## src/rtl/lcd_frame_sequencer_if.sv

```systemverilog
// rtl/lcd_frame_sequencer_if.sv - start/done handshake between the frame sequencer and the character-LCD driver
interface lcd_frame_sequencer_if;
  logic       lcd_start;
  logic [7:0] lcd_data;
  logic       lcd_loc_req;
  logic       lcd_done;

  modport master (output lcd_start, output lcd_data, output lcd_loc_req, input lcd_done);
  modport slave  (input lcd_start, input lcd_data, input lcd_loc_req, output lcd_done);
endinterface

```

## src/rtl/lcd_frame_sequencer.sv

```systemverilog
// rtl/lcd_frame_sequencer.sv - writes "@Ahh Bhh Phh Ohh" to LCD row 2 on request or refresh,
// interleaving single host characters one transaction at a time
module lcd_frame_sequencer #(
  parameter int INIT_CYCLES    = 4600,
  parameter int REFRESH_CYCLES = 1000000,
  parameter int DONE_TIMEOUT   = 4000
) (
  input  logic                         i_clk,
  input  logic                         i_rst,
  input  logic [7:0]                   i_reg_a,
  input  logic [7:0]                   i_reg_b,
  input  logic [7:0]                   i_reg_pc,
  input  logic [7:0]                   i_reg_out,
  input  logic                         i_update_req,
  input  logic                         i_host_req,
  input  logic [7:0]                   i_host_data,
  output logic                         o_host_ack,
  output logic                         o_busy,
  output logic                         o_err,
  lcd_frame_sequencer_if.master        lcd
);

  localparam int INIT_W = (INIT_CYCLES > 1)    ? $clog2(INIT_CYCLES)    : 1;
  localparam int REF_W  = (REFRESH_CYCLES > 1) ? $clog2(REFRESH_CYCLES) : 1;
  localparam int TO_W   = (DONE_TIMEOUT > 1)   ? $clog2(DONE_TIMEOUT)   : 1;

  typedef enum logic [1:0] {S_INIT_WAIT, S_IDLE, S_ISSUE, S_WAIT_DONE} state_t;

  state_t            r_state;
  logic [INIT_W-1:0] r_init_cnt;
  logic [REF_W-1:0]  r_ref_cnt;
  logic [TO_W-1:0]   r_wait;
  logic [3:0]        r_idx;
  logic [7:0]        r_a, r_b, r_pc, r_out;
  logic [7:0]        r_data;
  logic              r_loc, r_start, r_ack, r_busy, r_err;
  logic              r_pend, r_host, r_done_d;

  logic w_refresh_tick, w_frame_due, w_done_rise;

  function automatic logic [7:0] hex_char(input logic [3:0] n);
    return (n < 4'd10) ? (8'h30 + {4'h0, n}) : (8'h37 + {4'h0, n});
  endfunction

  // Character for a frame position; position 0 is the '@' written via the DDRAM 0x40 address request.
  function automatic logic [7:0] frame_char(input logic [3:0] idx, input logic [7:0] a, b, pc, o);
    logic [7:0] c;
    c = 8'h20;
    case (idx)
      4'd0:  c = 8'h40;
      4'd1:  c = 8'h41;
      4'd2:  c = hex_char(a[7:4]);
      4'd3:  c = hex_char(a[3:0]);
      4'd5:  c = 8'h42;
      4'd6:  c = hex_char(b[7:4]);
      4'd7:  c = hex_char(b[3:0]);
      4'd9:  c = 8'h50;
      4'd10: c = hex_char(pc[7:4]);
      4'd11: c = hex_char(pc[3:0]);
      4'd13: c = 8'h4F;
      4'd14: c = hex_char(o[7:4]);
      4'd15: c = hex_char(o[3:0]);
      default: c = 8'h20;
    endcase
    return c;
  endfunction

  assign w_refresh_tick = (REFRESH_CYCLES != 0) && (r_state != S_INIT_WAIT) &&
                          (r_ref_cnt == REF_W'(REFRESH_CYCLES - 1));
  assign w_frame_due    = r_pend | i_update_req | w_refresh_tick;
  assign w_done_rise    = lcd.lcd_done & ~r_done_d;

  always_ff @(posedge i_clk) begin
    if (i_rst) begin
      r_state    <= S_INIT_WAIT;
      r_init_cnt <= '0;
      r_ref_cnt  <= '0;
      r_wait     <= '0;
      r_idx      <= '0;
      r_a        <= '0;
      r_b        <= '0;
      r_pc       <= '0;
      r_out      <= '0;
      r_data     <= '0;
      r_loc      <= 1'b0;
      r_start    <= 1'b0;
      r_ack      <= 1'b0;
      r_busy     <= 1'b0;
      r_err      <= 1'b0;
      r_pend     <= 1'b0;
      r_host     <= 1'b0;
      r_done_d   <= 1'b0;
    end else begin
      r_done_d <= lcd.lcd_done;
      r_start  <= 1'b0;
      r_ack    <= 1'b0;
      if (r_state != S_INIT_WAIT)
        r_ref_cnt <= w_refresh_tick ? '0 : r_ref_cnt + 1'b1;
      // Requests merge into a single queued frame; cleared below when a frame is granted.
      if (i_update_req || w_refresh_tick)
        r_pend <= 1'b1;

      case (r_state)
        S_INIT_WAIT: begin
          if (r_init_cnt == INIT_W'(INIT_CYCLES - 1)) begin
            r_state <= S_IDLE;
            r_busy  <= 1'b0;
          end else begin
            r_init_cnt <= r_init_cnt + 1'b1;
            r_busy     <= 1'b1;
          end
        end
        S_IDLE: begin
          if (w_frame_due) begin
            r_a     <= i_reg_a;
            r_b     <= i_reg_b;
            r_pc    <= i_reg_pc;
            r_out   <= i_reg_out;
            r_idx   <= '0;
            r_host  <= 1'b0;
            r_data  <= 8'h40;
            r_loc   <= 1'b1;
            r_pend  <= 1'b0;
            r_start <= 1'b1;
            r_wait  <= '0;
            r_busy  <= 1'b1;
            r_state <= S_ISSUE;
          end else if (i_host_req) begin
            r_host  <= 1'b1;
            r_data  <= i_host_data;
            r_loc   <= 1'b0;
            r_start <= 1'b1;
            r_wait  <= '0;
            r_busy  <= 1'b1;
            r_state <= S_ISSUE;
          end
        end
        S_ISSUE: begin
          r_wait  <= r_wait + 1'b1;
          r_state <= S_WAIT_DONE;
        end
        S_WAIT_DONE: begin
          if (w_done_rise) begin
            if (r_host) begin
              r_ack   <= 1'b1;
              r_busy  <= 1'b0;
              r_state <= S_IDLE;
            end else if (r_idx == 4'd15) begin
              r_busy  <= 1'b0;
              r_state <= S_IDLE;
            end else begin
              r_idx   <= r_idx + 4'd1;
              r_data  <= frame_char(r_idx + 4'd1, r_a, r_b, r_pc, r_out);
              r_loc   <= 1'b0;
              r_start <= 1'b1;
              r_wait  <= '0;
              r_state <= S_ISSUE;
            end
          end else if (r_wait == TO_W'(DONE_TIMEOUT - 1)) begin
            // Abandon the transaction; any queued frame request survives the abort.
            r_err   <= 1'b1;
            r_busy  <= 1'b0;
            r_state <= S_IDLE;
          end else begin
            r_wait <= r_wait + 1'b1;
          end
        end
        default: r_state <= S_IDLE;
      endcase
    end
  end

  assign lcd.lcd_start   = r_start;
  assign lcd.lcd_data    = r_data;
  assign lcd.lcd_loc_req = r_loc;
  assign o_host_ack      = r_ack;
  assign o_busy          = r_busy;
  assign o_err           = r_err;

endmodule

```

## src/flat_wrapper.sv

```systemverilog
// flat-port wrapper written by rule: the top's interface ports become plain ports
module lcd_frame_sequencer_flat 
#(
  parameter int INIT_CYCLES    = 4600,
  parameter int REFRESH_CYCLES = 1000000,
  parameter int DONE_TIMEOUT   = 4000
)
  (i_clk, i_rst, i_reg_a, i_reg_b, i_reg_pc, i_reg_out, i_update_req, i_host_req, i_host_data, o_host_ack, o_busy, o_err, lcd_lcd_start, lcd_lcd_data, lcd_lcd_loc_req, lcd_lcd_done);
  lcd_frame_sequencer_if lcd_i ();
  input  logic i_clk;
  input  logic i_rst;
  input  logic [7:0] i_reg_a;
  input  logic [7:0] i_reg_b;
  input  logic [7:0] i_reg_pc;
  input  logic [7:0] i_reg_out;
  input  logic i_update_req;
  input  logic i_host_req;
  input  logic [7:0] i_host_data;
  output logic o_host_ack;
  output logic o_busy;
  output logic o_err;
  output wire logic [$bits(lcd_i.lcd_start)-1:0] lcd_lcd_start;
  output wire logic [$bits(lcd_i.lcd_data)-1:0] lcd_lcd_data;
  output wire logic [$bits(lcd_i.lcd_loc_req)-1:0] lcd_lcd_loc_req;
  input wire logic [$bits(lcd_i.lcd_done)-1:0] lcd_lcd_done;
  assign lcd_lcd_start = lcd_i.lcd_start;
  assign lcd_lcd_data = lcd_i.lcd_data;
  assign lcd_lcd_loc_req = lcd_i.lcd_loc_req;
  assign lcd_i.lcd_done = lcd_lcd_done;
  lcd_frame_sequencer #(.INIT_CYCLES(INIT_CYCLES), .REFRESH_CYCLES(REFRESH_CYCLES), .DONE_TIMEOUT(DONE_TIMEOUT)) u_core (.i_clk(i_clk), .i_rst(i_rst), .i_reg_a(i_reg_a), .i_reg_b(i_reg_b), .i_reg_pc(i_reg_pc), .i_reg_out(i_reg_out), .i_update_req(i_update_req), .i_host_req(i_host_req), .i_host_data(i_host_data), .o_host_ack(o_host_ack), .o_busy(o_busy), .o_err(o_err), .lcd(lcd_i));
endmodule
```

## config.mk

```make
export PLATFORM = ihp-sg13g2
export DESIGN_NAME = lcd_frame_sequencer_flat
export DESIGN_NICKNAME = d
export VERILOG_FILES = /design/src/rtl/lcd_frame_sequencer_if.sv /design/src/rtl/lcd_frame_sequencer.sv /design/src/flat_wrapper.sv
export SDC_FILE = /design/constraint.sdc
export NUM_CORES = 1
export LEC_CHECK = 0
export ABC_AREA = 1
export BUFFER_PORTS_ARGS = -buffer_cell sg13g2_buf_2
export CORE_UTILIZATION = 64
export DETAILED_ROUTE_END_ITERATION = 12
export PLACE_DENSITY = 0.91
export SLEW_MARGIN = 10
export SYNTH_ARGS = -nofsm -noshare
export SYNTH_HDL_FRONTEND = slang
export SYNTH_SLANG_ARGS = --single-unit
```

## constraint.sdc

```tcl
create_clock -name i_clk -period 2.4 [get_ports i_clk]
set_clock_uncertainty 0.1 [all_clocks]
set_input_delay 0.24 -clock i_clk [delete_from_list [all_inputs] [get_ports i_clk]]
set_output_delay 0.24 -clock i_clk [all_outputs]
set_load 0.02 [all_outputs]
```

==> results of run 1 <==
==> power by group <==
part | internal [µW] | switching [µW]
registers | 2630 | 127
clock network | 519 | 398
logic | 309 | 672
==> registers in the layout, summed over array words and instances (netlist names), 2 cells and up <==
signal and count:
u_core.lcd.lcd_data 8, u_core.r_a 8, u_core.r_b 8, u_core.r_idx 4, u_core.r_init_cnt 13, u_core.r_out 8
u_core.r_pc 8, u_core.r_ref_cnt 20, u_core.r_state 2, u_core.r_wait 12
==> path summary, 6_finish.rpt <==
kind,startpoint,end,slack [ps]
hold reg to reg,u_core.r_wait[5],u_core.r_wait[5],200
hold / removal,i_reg_pc[0],u_core.r_pc[0],20
setup reg to reg,u_core.r_ref_cnt[3],u_core.r_a[1],520
setup / recovery,u_core.r_ref_cnt[3],u_core.r_a[1],520
==> synth_stat cells <==
master,number,share of area
buf_1,19,0.014
nand2_2,9,0.0099
xnor2_1,4,0.0059
nand2_1,62,0.046
buf_2,6,0.0055
nor2_2,8,0.0088
a21oi_1,81,0.075
inv_2,2,0.0015
inv_1,107,0.059
dfrbpq_1,99,0.49
nor3_1,57,0.052
mux2_1,2,0.0037
nor2_1,71,0.052
nor4_1,14,0.015
a21o_1,3,0.0039
inv_4,1,0.0011
tiehi,1,0.00074
nor3_2,6,0.0099
nand4_1,16,0.018
o21ai_1,61,0.056
nand3b_1,6,0.0077
xor2_1,1,0.0015
nand2b_1,3,0.0028
a221oi_1,7,0.010
and2_1,1,0.00092
nor2b_2,1,0.0013
nand3_1,35,0.032
a22oi_1,2,0.0022
nor2b_1,10,0.0092
and3_1,1,0.0013
==> through the flow <==
| stage | worst slack (ps) | area [µm²] | instances | total power (µW) | utilization |
|---|---|---|---|---|---|
| 6_report | 521 | 11800 | 899 | 4660 | 0.788 |
| 3_3_place_gp | 666 | 11100 | 858 | 3670 | 0.745 |
| 5_1_grt | 360 | 11800 | 899 | 4880 | 0.788 |
| 3_5_place_dp | 555 | 11100 | 858 | 3730 | 0.745 |
| 2_1_floorplan | 974 | 10600 | 794 | 3430 | - |
| 4_1_cts | 540 | 11600 | 891 | 4660 | 0.780 |
==> worst min-delay path, cell delays in order <==
cell     delay, ps
buf_2           60
o21ai_1         90
a21oi_1         30
==> layout make-up <==
cell class / instances / share of cell area
repair buffers: 100 / 0.0790
inverters: 110 / 0.0517
tie cells: 99 / 0.0611
clock buffers: 17 / 0.0333
flip-flops and latches: 99 / 0.412
clock inverters: 13 / 0.00601
multi-input cells: 461 / 0.357
==> kinds of logic after synthesis <==
logic type / after synthesis / synth area share
xor gates and xnor gates: 5 / 0.00737
other: 1 / 0.000737
buffers and inverters: 135 / 0.0812
DFF: 99 / 0.492
AOI/OAI and AO/OA: 154 / 0.147
and+or+nand+nor: 300 / 0.268
muxes: 2 / 0.00368
==> layer usage <==
metal,vias to the layer above,track usage
Metal3,271,0.129
Metal1,2708,-
Metal4,14,0.0105
Metal2,2297,0.278
Metal5,-,0
==> results by group, run 1 <==
Pwr
  • Cell Pwr Density: 396 nW/µm²
  • Max rail drop VDD: 6.55 mV
  • Leakage: 0.266 µW

Critical path
  • Arr. time, crit path: 1990 ps
  • Startpoint class of the critical path: register
  • Setup CP Type: reg -> reg
  • Worst r2r path cells: 12
  • Crit-path max FO: 8
  • Worst-path cell chain: nand2_2, nor2_2, nand2_1, inv_1, nand4_1, nand2_1, nand2_1, buf_1, buf_1, buf_1, o21ai_1, a21oi_1
  • Critical path's largest stage delay: 200 ps
  • Worst path depth: 12
  • CP Capture Type: register
  • Top delay family on crit path: simple AND/OR/NAND/NOR gates
  • Critical path's slowest cell: dfrbpq_1
  • Critical Path RT: 2510 ps
  • Worst Path Buf+Inv: 4

Drt
  • Post-route ant nets: 0
  • DR DRC count: 0
  • Total Routed Length: 18,500 µm
  • Via density: 5.88
  • Post-DR wirelength/cell: 20.6 µm
  • Initial DRC count: 430
  • WL Metal3: 6720 µm
  • Metal4 wire len: 1540 µm
  • DRT Metal2 WL: 10,200 µm
  • Via count: 5,290
  • Max Used Layer: Metal5
  • DRT Pass-1 Iters: 4

Clock network
  • CTS tree: built
  • CTS Buf Count: 17
  • CTS HTree Levels: 4
  • Setup bufs post-CTS: 0
  • CTS root buffer: buf_4
  • Reg clk slew, reported paths: 40 ps
  • Clk buf depth: 2
  • CTS sink cnt: 99
  • Post-CTS Resized: 0
  • Worst-Skew Late Latency: 330 ps
  • Hold Buf Count CTS: 3

GRT
  • GRT overflow: 0
  • Total GRT Usage: 0.0994
  • Initial antenna violation count: 0
  • Largest net degree at the start of global routing: 17
  • Vias in the first global route: 5,084
  • First-pass GRT wire length: 30,100 µm

Floorplan
  • IO Pins: 58
  • FP Rows: 32
  • Core ar.: 14,900 µm²
  • Full die area: 25,300 µm²
  • Num tapcells: 0
  • Die height: 159 µm
  • Die width: 159 µm
  • Initial Util: 0.660

Cells and area
  • Area grow syn2layout: 19.4%
  • Commonest non-fill, non-tap cell in the layout: inv_1
  • Multi-input logic area: 4200 µm²
  • N_diodes: 0
  • Share of cells above drive strength 1: 0.112
  • Commonest cells after routing, fill and taps aside: inv_1 (120), dfrbpq_1 (99), tiehi (99)
  • Final nets: 933
  • FF/Latch Area: 4850 µm²
  • # fillers: 602

Timing
  • Slew Limit Headroom: 0.852
  • Max-fanout violation count: 1
  • Fin Hold WS: 16.3 ps
  • Worst-Margin Slew: 370 ps
  • Slew Limit Fails: 0
  • TNS Setup: 0 ps
  • Setup-failing EPs final: 0
  • FMAX: 532 MHz
  • Minimum clock period: 1880 ps
  • RSZ-0062 raised after global routing: no
  • Final hold violation count: 0
  • Final period util: 0.783

Yosys
  • Avg Cell Area, Syn: 14.2 µm²
  • Sequential area share after synthesis: 0.492
  • Synth warn: 1
  • Synthesized flop and latch total: 99
  • Mapped cell area: 9850 µm²
  • Synth cell types: 30
  • Post-Syn Instances: 696

Hold path
  • Worst hold path cell count: 3
  • HP Class: in -> reg

Status
  • Status: finished, violations left
  • Failing checks: fanout limit

Run
  • Max-cap violations: 0

Place
  • DP HPWL: 15,000 µm
  • Gpl congestion: 0.537
  • I/O Buffers: 57
No activity file was read; power rests on OpenSTA's default activity.
==> run 2, diff against run 1 <==
ABC_AREA = 0   (was 1)
CORE_UTILIZATION = 54   (was 64)
PLACE_DENSITY = 0.81   (was 0.91)
clock period = 1.54 ns   (was 2.4 ns; I/O delays follow)
==> results by group, run 2 <==
Pwr
  • Net Sw Power: 748 µW (-37%)
  • Max rail drop VDD: 7.38 mV (+13%)
  • Leakage: 0.429 µW (+61%)
  • Cell Pwr Density: 391 nW/µm² (-1.2%)
  • Internal power: 4400 µW (+27%)
  • Comb power frac: 0.038 (-0.173)
  • Sw frac: 0.145 (-0.111)
  • Total power: 5140 µW (+10%)
  • Sequential power share: 0.679 (+0.086)
  • Clock power share: 0.284 (+0.087)

Drt
  • Via count: 5,552 (+5.0%)
  • Metal4 wire len: 1360 µm (-11%)
  • Via density: 5.87 (-0.26%)
  • Initial DRC count: 482 (+12%)
  • DRT Pass-1 Iters: 5 (+1)
  • Post-route ant nets: 0 (unchanged)
  • Total Routed Length: 21,400 µm (+15%)
  • DR DRC count: 0 (unchanged)
  • DRT Metal2 WL: 11,500 µm (+12%)
  • WL Metal3: 8470 µm (+26%)
  • Post-DR wirelength/cell: 22.6 µm (+9.6%)

Yosys
  • Main synth FF type: dfrbpq_1
  • Synthesized flop and latch total: 99 (unchanged)
  • Post-Syn Instances: 678 (-2.6%)
  • Synth cell types: 33 (+10%)
  • Area fraction of the dominant cell type after synthesis: 0.469 (-0.0236)
  • Avg Cell Area, Syn: 15.3 µm² (+7.8%)
  • Synth warn: 1 (unchanged)
  • Synth top area cells: dfrbpq_1 (47%), nand2_1 (6.7%), nor2_1 (4.7%)
  • Most frequent cell after synthesis: dfrbpq_1
  • Sequential area share after synthesis: 0.469 (-0.0236)
  • Synth cell count leaders: dfrbpq_1 (99), nand2_1 (95), nor2_1 (67)
  • Mapped cell area: 10,400 µm² (+5.0%)
  • Yosys top cell by area: dfrbpq_1

GRT
  • Total GRT Usage: 0.0940 (-0.00533)
  • Initial antenna violation count: 0 (unchanged)
  • GRT overflow: 0 (unchanged)
  • Vias in the first global route: 5,342 (+5.1%)
  • First-pass GRT wire length: 33,600 µm (+11%)
  • Largest net degree at the start of global routing: 17 (unchanged)

Critical path
  • Critical path's slowest cell: dfrbpq_2
  • Worst-path cell chain: or2_1, and3_2, and4_2, o21ai_1, buf_4, buf_2, nand2_1, a21oi_1
  • Crit-path max FO: 8 (unchanged)
  • Startpoint class of the critical path: register
  • CP Capture Type: register
  • Critical path's largest stage delay: 200 ps (about the same)
  • Setup CP Type: reg -> reg
  • Critical Path RT: 1660 ps (-850 ps)
  • Arr. time, crit path: 1610 ps (-380 ps)

Place
  • I/O Buffers: 57 (unchanged)
  • DP HPWL: 16,100 µm (+7.4%)
  • Placement Setup Slack: -47.5 ps (-603 ps)
  • Gpl congestion: 0.536 (-0.22%)

Floorplan
  • Num tapcells: 0 (unchanged)
  • Die height: 173 µm (+9.0%)
  • Core ar.: 18,700 µm² (+26%)
  • IO Pins: 58 (unchanged)
  • Die width: 173 µm (+9.0%)
  • FP Rows: 36 (+13%)
  • Initial Util: 0.552 (-0.108)
  • Full die area: 30,100 µm² (+19%)

Cells and area
  • Commonest cells after routing, fill and taps aside: tiehi (99), nand2_1 (93), dfrbpq_1 (91)
  • Commonest non-fill, non-tap cell in the layout: tiehi
  • N_diodes: 0 (unchanged)
  • Share of cells above drive strength 1: 0.137 (+0.0251)
  • Final nets: 980 (+5.0%)
  • Top reg by flops: u_core.r_ref_cnt
  • Number of flip-flops in the largest register: 20 (unchanged)
  • Biggest regs: u_core.r_ref_cnt: 20 flops, u_core.r_init_cnt: 13 flops, u_core.r_wait: 12 flops
  • Area grow syn2layout: 27.0%

Timing
  • Worst-Margin Slew: 323 ps (-46.8 ps)
  • Final period util: 0.966 (+0.183)
  • FMAX: 672 MHz (+26%)
  • Fin Hold WS: 57.7 ps (+41.5 ps)
  • Slew Limit Headroom: 0.871 (+0.0187)
  • RSZ-0062 raised after global routing: yes
  • Final Worst Setup Slack: 51.9 ps (-469 ps)
  • Minimum clock period: 1490 ps (-391 ps)
  • Max-fanout violation count: 1 (unchanged)
  • Slew Limit Fails: 0 (unchanged)
  • Setup-failing EPs final: 0 (unchanged)
  • Final hold violation count: 0 (unchanged)

Clock network
  • Clk buf depth: 2 (unchanged)
  • CTS root buffer: buf_4
  • Worst-Skew Late Latency: 350 ps (+20 ps)
  • CTS HTree Levels: 4 (unchanged)
  • CTS sink cnt: 99 (unchanged)
  • CTS Buf Count: 17 (unchanged)
  • Reg clk slew, reported paths: 40 ps (about the same)
  • CTS tree: built

Status
  • Failing checks: fanout limit
  • Status: finished, violations left

Hold path
  • HP Class: in -> reg

Run
  • Max-cap violations: 0 (unchanged)
[run 2: cell types whose count changed after synthesis, moves of 10 or more]
cell	before	now
and3_1	1	11
nor3_1	57	24
nand2b_1	3	20
o21ai_1	61	33
nand2_1	62	95
nand4_1	16	28
and2_1	1	17
xnor2_1	4	20
xor2_1	1	18
a21oi_1	81	53
inv_1	107	24
[run 2: metrics by stage]
| stage | instances | cell area (µm²) | utilization | TNS, ps |
|---|---|---|---|---|
| floorplan | 776 | 11100 | - | 0 |
| global placement | 867 | 11800 | 0.628 | 0 |
| detailed placement | 867 | 11800 | 0.628 | -399 |
| CTS | 937 | 12900 | 0.688 | 0 |
| global route | 946 | 13100 | 0.701 | -525 |
| finish | 946 | 13100 | 0.701 | 0 |
[run 2: area by class of cell]
cell class | count | area [µm²]
Clock buffer | 17 | 392
Clock inverter | 13 | 70.8
Fill cell | 875 | 5600
Inverter | 24 | 131
Multi-Input combinational cell | 506 | 4970
Sequential cell | 99 | 4860
Tie cell | 99 | 719
Timing Repair Buffer | 188 | 2000
[run 2: logic make-up (layout without fill, tap and decap cells)]
logic type      count (synthesis)  count (layout)  synth area share
compound gates                112             112             0.109
xor+xnor                       38              38            0.0533
buf+inv                        72             242            0.0592
flops                          99              99             0.469
mux                             3               3           0.00526
other cells                     1              99          0.000701
simple gates                  353             353             0.304
[run 2: path summary, 6_finish.rpt]
kind | from | to | slack [ps] | cells past startpoint
worst max-delay path | u_core.r_state[0] | u_core.r_out[6] | 50 | 8
worst min-delay path | i_host_data[0] | u_core.lcd.lcd_data[0] | 60 | 4
worst max register to register | u_core.r_state[0] | u_core.r_out[6] | 50 | 8
worst min register to register | u_core.r_wait[1] | u_core.r_wait[1] | 200 | 2
[run 2: timing repair]
action / 4_1_cts / 5_1_grt
setup buffers: 0 / 9
hold buffers: 40 / 0
endpoints found under the setup margin: 28 / 52
resized for setup: 2 / 45
pin swaps: 1 / 17
hold endpoints to repair: 41 / 0
[run 2: layer usage]
metal   vias to the layer above  share of wire  GRT usage
Metal2                     2439           0.54      0.253
Metal1                     2849              -          -
Metal3                      254           0.40      0.134
Metal5                        -         0.0038          0
Metal4                       10          0.064    0.00343
[run 2: worst max-delay path, delay by kind of cell, from the launching register on]
family                 cells  cell delay [ps]
and+or+nand+nor            4              500
buffers and inverters      2              310
DFF                        1              200
AOI/OAI and AO/OA          2              250
[run 2: power groups by stage]
stage	combinational, µW	sequential, µW	clock, µW
floorplan	63.0	3530	0
global placement	119	3530	0
detailed placement	122	3530	0
CTS	184	3490	1490
global route	212	3490	1590
finish	194	3490	1460
==> run 3, diff against run 2 <==
MAX_ROUTING_LAYER = Metal4   (was not set)
REMOVE_ABC_BUFFERS = 1   (was not set)
==> results by group, run 3 (synthesized netlist as in run 2, its figures left out) <==
Drt
  • DRT Pass-1 Iters: 4 (-1)
  • Initial DRC count: 496 (+2.9%)
  • Total Routed Length: 21,600 µm (+1.1%)
  • Post-route ant nets: 0 (unchanged)
  • Via density: 5.88 (+0.26%)
  • Post-DR wirelength/cell: 22.4 µm (-0.98%)
  • Via count: 5,684 (+2.4%)
  • DR DRC count: 0 (unchanged)

Critical path
  • Crit-path max FO: 5 (-3)
  • Setup CP Type: reg -> reg
  • Worst-path cell chain: and4_1, and3_1, and4_2, o21ai_1, buf_1, buf_1, buf_2, nand3_1, a21oi_1
  • Top delay family on crit path: simple AND/OR/NAND/NOR gates
  • R2r startpoint: u_core.r_ref_cnt[5]
  • Crit path launch: u_core.r_ref_cnt[5]
  • Arr. time, crit path: 1650 ps (+40 ps)
  • Critical Path RT: 1660 ps (about the same)
  • Critical path's slowest cell: and4_2
  • Critical path's largest stage delay: 230 ps (+30 ps)
  • Reg-to-reg slack, setup: 6 ps (-50 ps)
  • Worst r2r path cells: 9 (+1)
  • Startpoint class of the critical path: register
  • Worst Path Buf+Inv: 3 (+1)
  • Cell mode on critical path: buf_1
  • CP Capture Type: register
  • R2R Path End: u_core.r_wait[2]

GRT
  • First-pass GRT wire length: 34,200 µm (+2.0%)
  • Total GRT Usage: 0.132 (+0.0375)
  • GRT overflow: 0 (unchanged)
  • Largest net degree at the start of global routing: 17 (unchanged)
  • Vias in the first global route: 5,583 (+4.5%)
  • Initial antenna violation count: 0 (unchanged)

Run
  • Max-cap violations: 0 (unchanged)

Timing
  • Max-fanout violation count: 1 (unchanged)
  • Worst-Margin Slew: 356 ps (+32.3 ps)
  • Minimum clock period: 1530 ps (+45.6 ps)
  • Final hold violation count: 0 (unchanged)
  • Slew Limit Fails: 0 (unchanged)
  • FMAX: 652 MHz (-3.0%)
  • TNS Setup: 0 ps (unchanged)
  • RSZ-0062 raised after global routing: yes
  • Slew Limit Headroom: 0.858 (-0.0129)
  • Final period util: 0.996 (+0.0296)
  • Setup-failing EPs final: 0 (unchanged)

Pwr
  • Max rail drop VDD: 7.29 mV (-1.3%)
  • Leakage: 0.418 µW (-2.7%)
  • Cell Pwr Density: 388 nW/µm² (-0.76%)

Hold path
  • Hold Path End: u_core.lcd.lcd_data[0]
  • HP Class: in -> reg
  • Worst hold path cell count: 4 (unchanged)
  • Worst hold start: i_host_data[0]

Cells and area
  • Top reg by flops: u_core.r_ref_cnt
  • Number of flip-flops in the largest register: 20 (unchanged)
  • Biggest regs: u_core.r_ref_cnt: 20 flops, u_core.r_init_cnt: 13 flops, u_core.r_wait: 12 flops
  • Commonest non-fill, non-tap cell in the layout: tiehi
  • Area grow syn2layout: 28.2%
  • Share of cells above drive strength 1: 0.140 (+0.00233)
  • Finished Core Util: 0.708 (+0.00658)
  • Final nets: 1,000 (+2.0%)
  • Post-Layout Cell Count: 966 (+2.1%)
  • N_diodes: 0 (unchanged)
  • Commonest cells after routing, fill and taps aside: tiehi (99), dfrbpq_1 (93), nand2_1 (90)

Clock network
  • CTS root buffer: buf_4
  • CTS sink cnt: 99 (unchanged)
  • Clk buf depth: 2 (unchanged)
  • CTS tree: built
  • CTS Buf Count: 17 (unchanged)
  • Worst-Skew Late Latency: 340 ps (about the same)
  • CTS HTree Levels: 4 (unchanged)
  • Reg clk slew, reported paths: 40 ps (about the same)

Floorplan
  • Core ar.: 18,700 µm² (unchanged)
  • Initial Util: 0.552 (unchanged)
  • Full die area: 30,100 µm² (unchanged)
  • FP Rows: 36 (unchanged)
  • Die height: 173 µm (unchanged)
  • Die width: 173 µm (unchanged)
  • Num tapcells: 0 (unchanged)
  • IO Pins: 58 (unchanged)

Place
  • Gpl congestion: 0.696 (+30%)
  • Placed insts: 865 (-0.23%)
  • I/O Buffers: 57 (unchanged)
  • DP HPWL: 16,200 µm (+0.67%)

Status
  • Status: finished, violations left
  • Failing checks: fanout limit
[run 3: stage by stage]
step | power, µW | setup WS, ps | cell area, µm² | hold WS, ps
finish | 5150 | 6.35 | 13300 | 41.4
global route | 5310 | -43.6 | 13300 | 37.9
CTS | 5180 | -0.838 | 12900 | 33.9
detailed placement | 3650 | -68.9 | 11700 | 195
global placement | 3650 | 28.7 | 11700 | 183
floorplan | 3570 | -506 | 10600 | 107
[run 3: worst max-delay path by stage]
stage | end | cells after the start | slack [ps]
after floorplan | u_core.r_idx[1] | 6 | -510
after global placement | u_core.r_pc[0] | 8 | 30
after detailed placement | u_core.r_pc[1] | 8 | -70
after CTS | u_core.r_wait[6] | 7 | -0.8
after global routing | u_core.r_wait[2] | 9 | -40
final | u_core.r_wait[2] | 9 | 6
[run 3: worst register-to-register path: stages (launching register included)]
cell,delay [ps]
dfrbpq_1,190
and4_1,200
and3_1,160
and4_2,230
o21ai_1,150
buf_1,110
buf_1,70
buf_2,90
nand3_1,50
a21oi_1,70
[run 3: what timing repair did]
item,4_1_cts,5_1_grt
gates cloned,0,0
setup endpoints to repair,41,54
endpoints found under the hold margin,42,0
gates resized for setup,3,44
hold buffers,40,0
setup buffers,1,30
pin swaps,2,19
[run 3: cell type report]
cell class,count,area [µm²]
sequential,99,4860
clock buffer,17,392
tie,99,719
inverter,24,131
multi-input combinational,506,5030
clock inverter,13,70.8
fill,873,5480
timing repair buffer,208,2070
[run 3: routing by layer]
layer   wire length (µm)  GRT usage
Metal5                 0          -
Metal3              9360      0.146
Metal4              1120   0.000448
Metal2             11100      0.244
[run 3: power by group]
group | internal (µW) | total (µW) | switching, µW
Clock | 810 | 1470 | 658
Sequential | 3480 | 3490 | 5.33
Combinational | 101 | 195 | 93.9
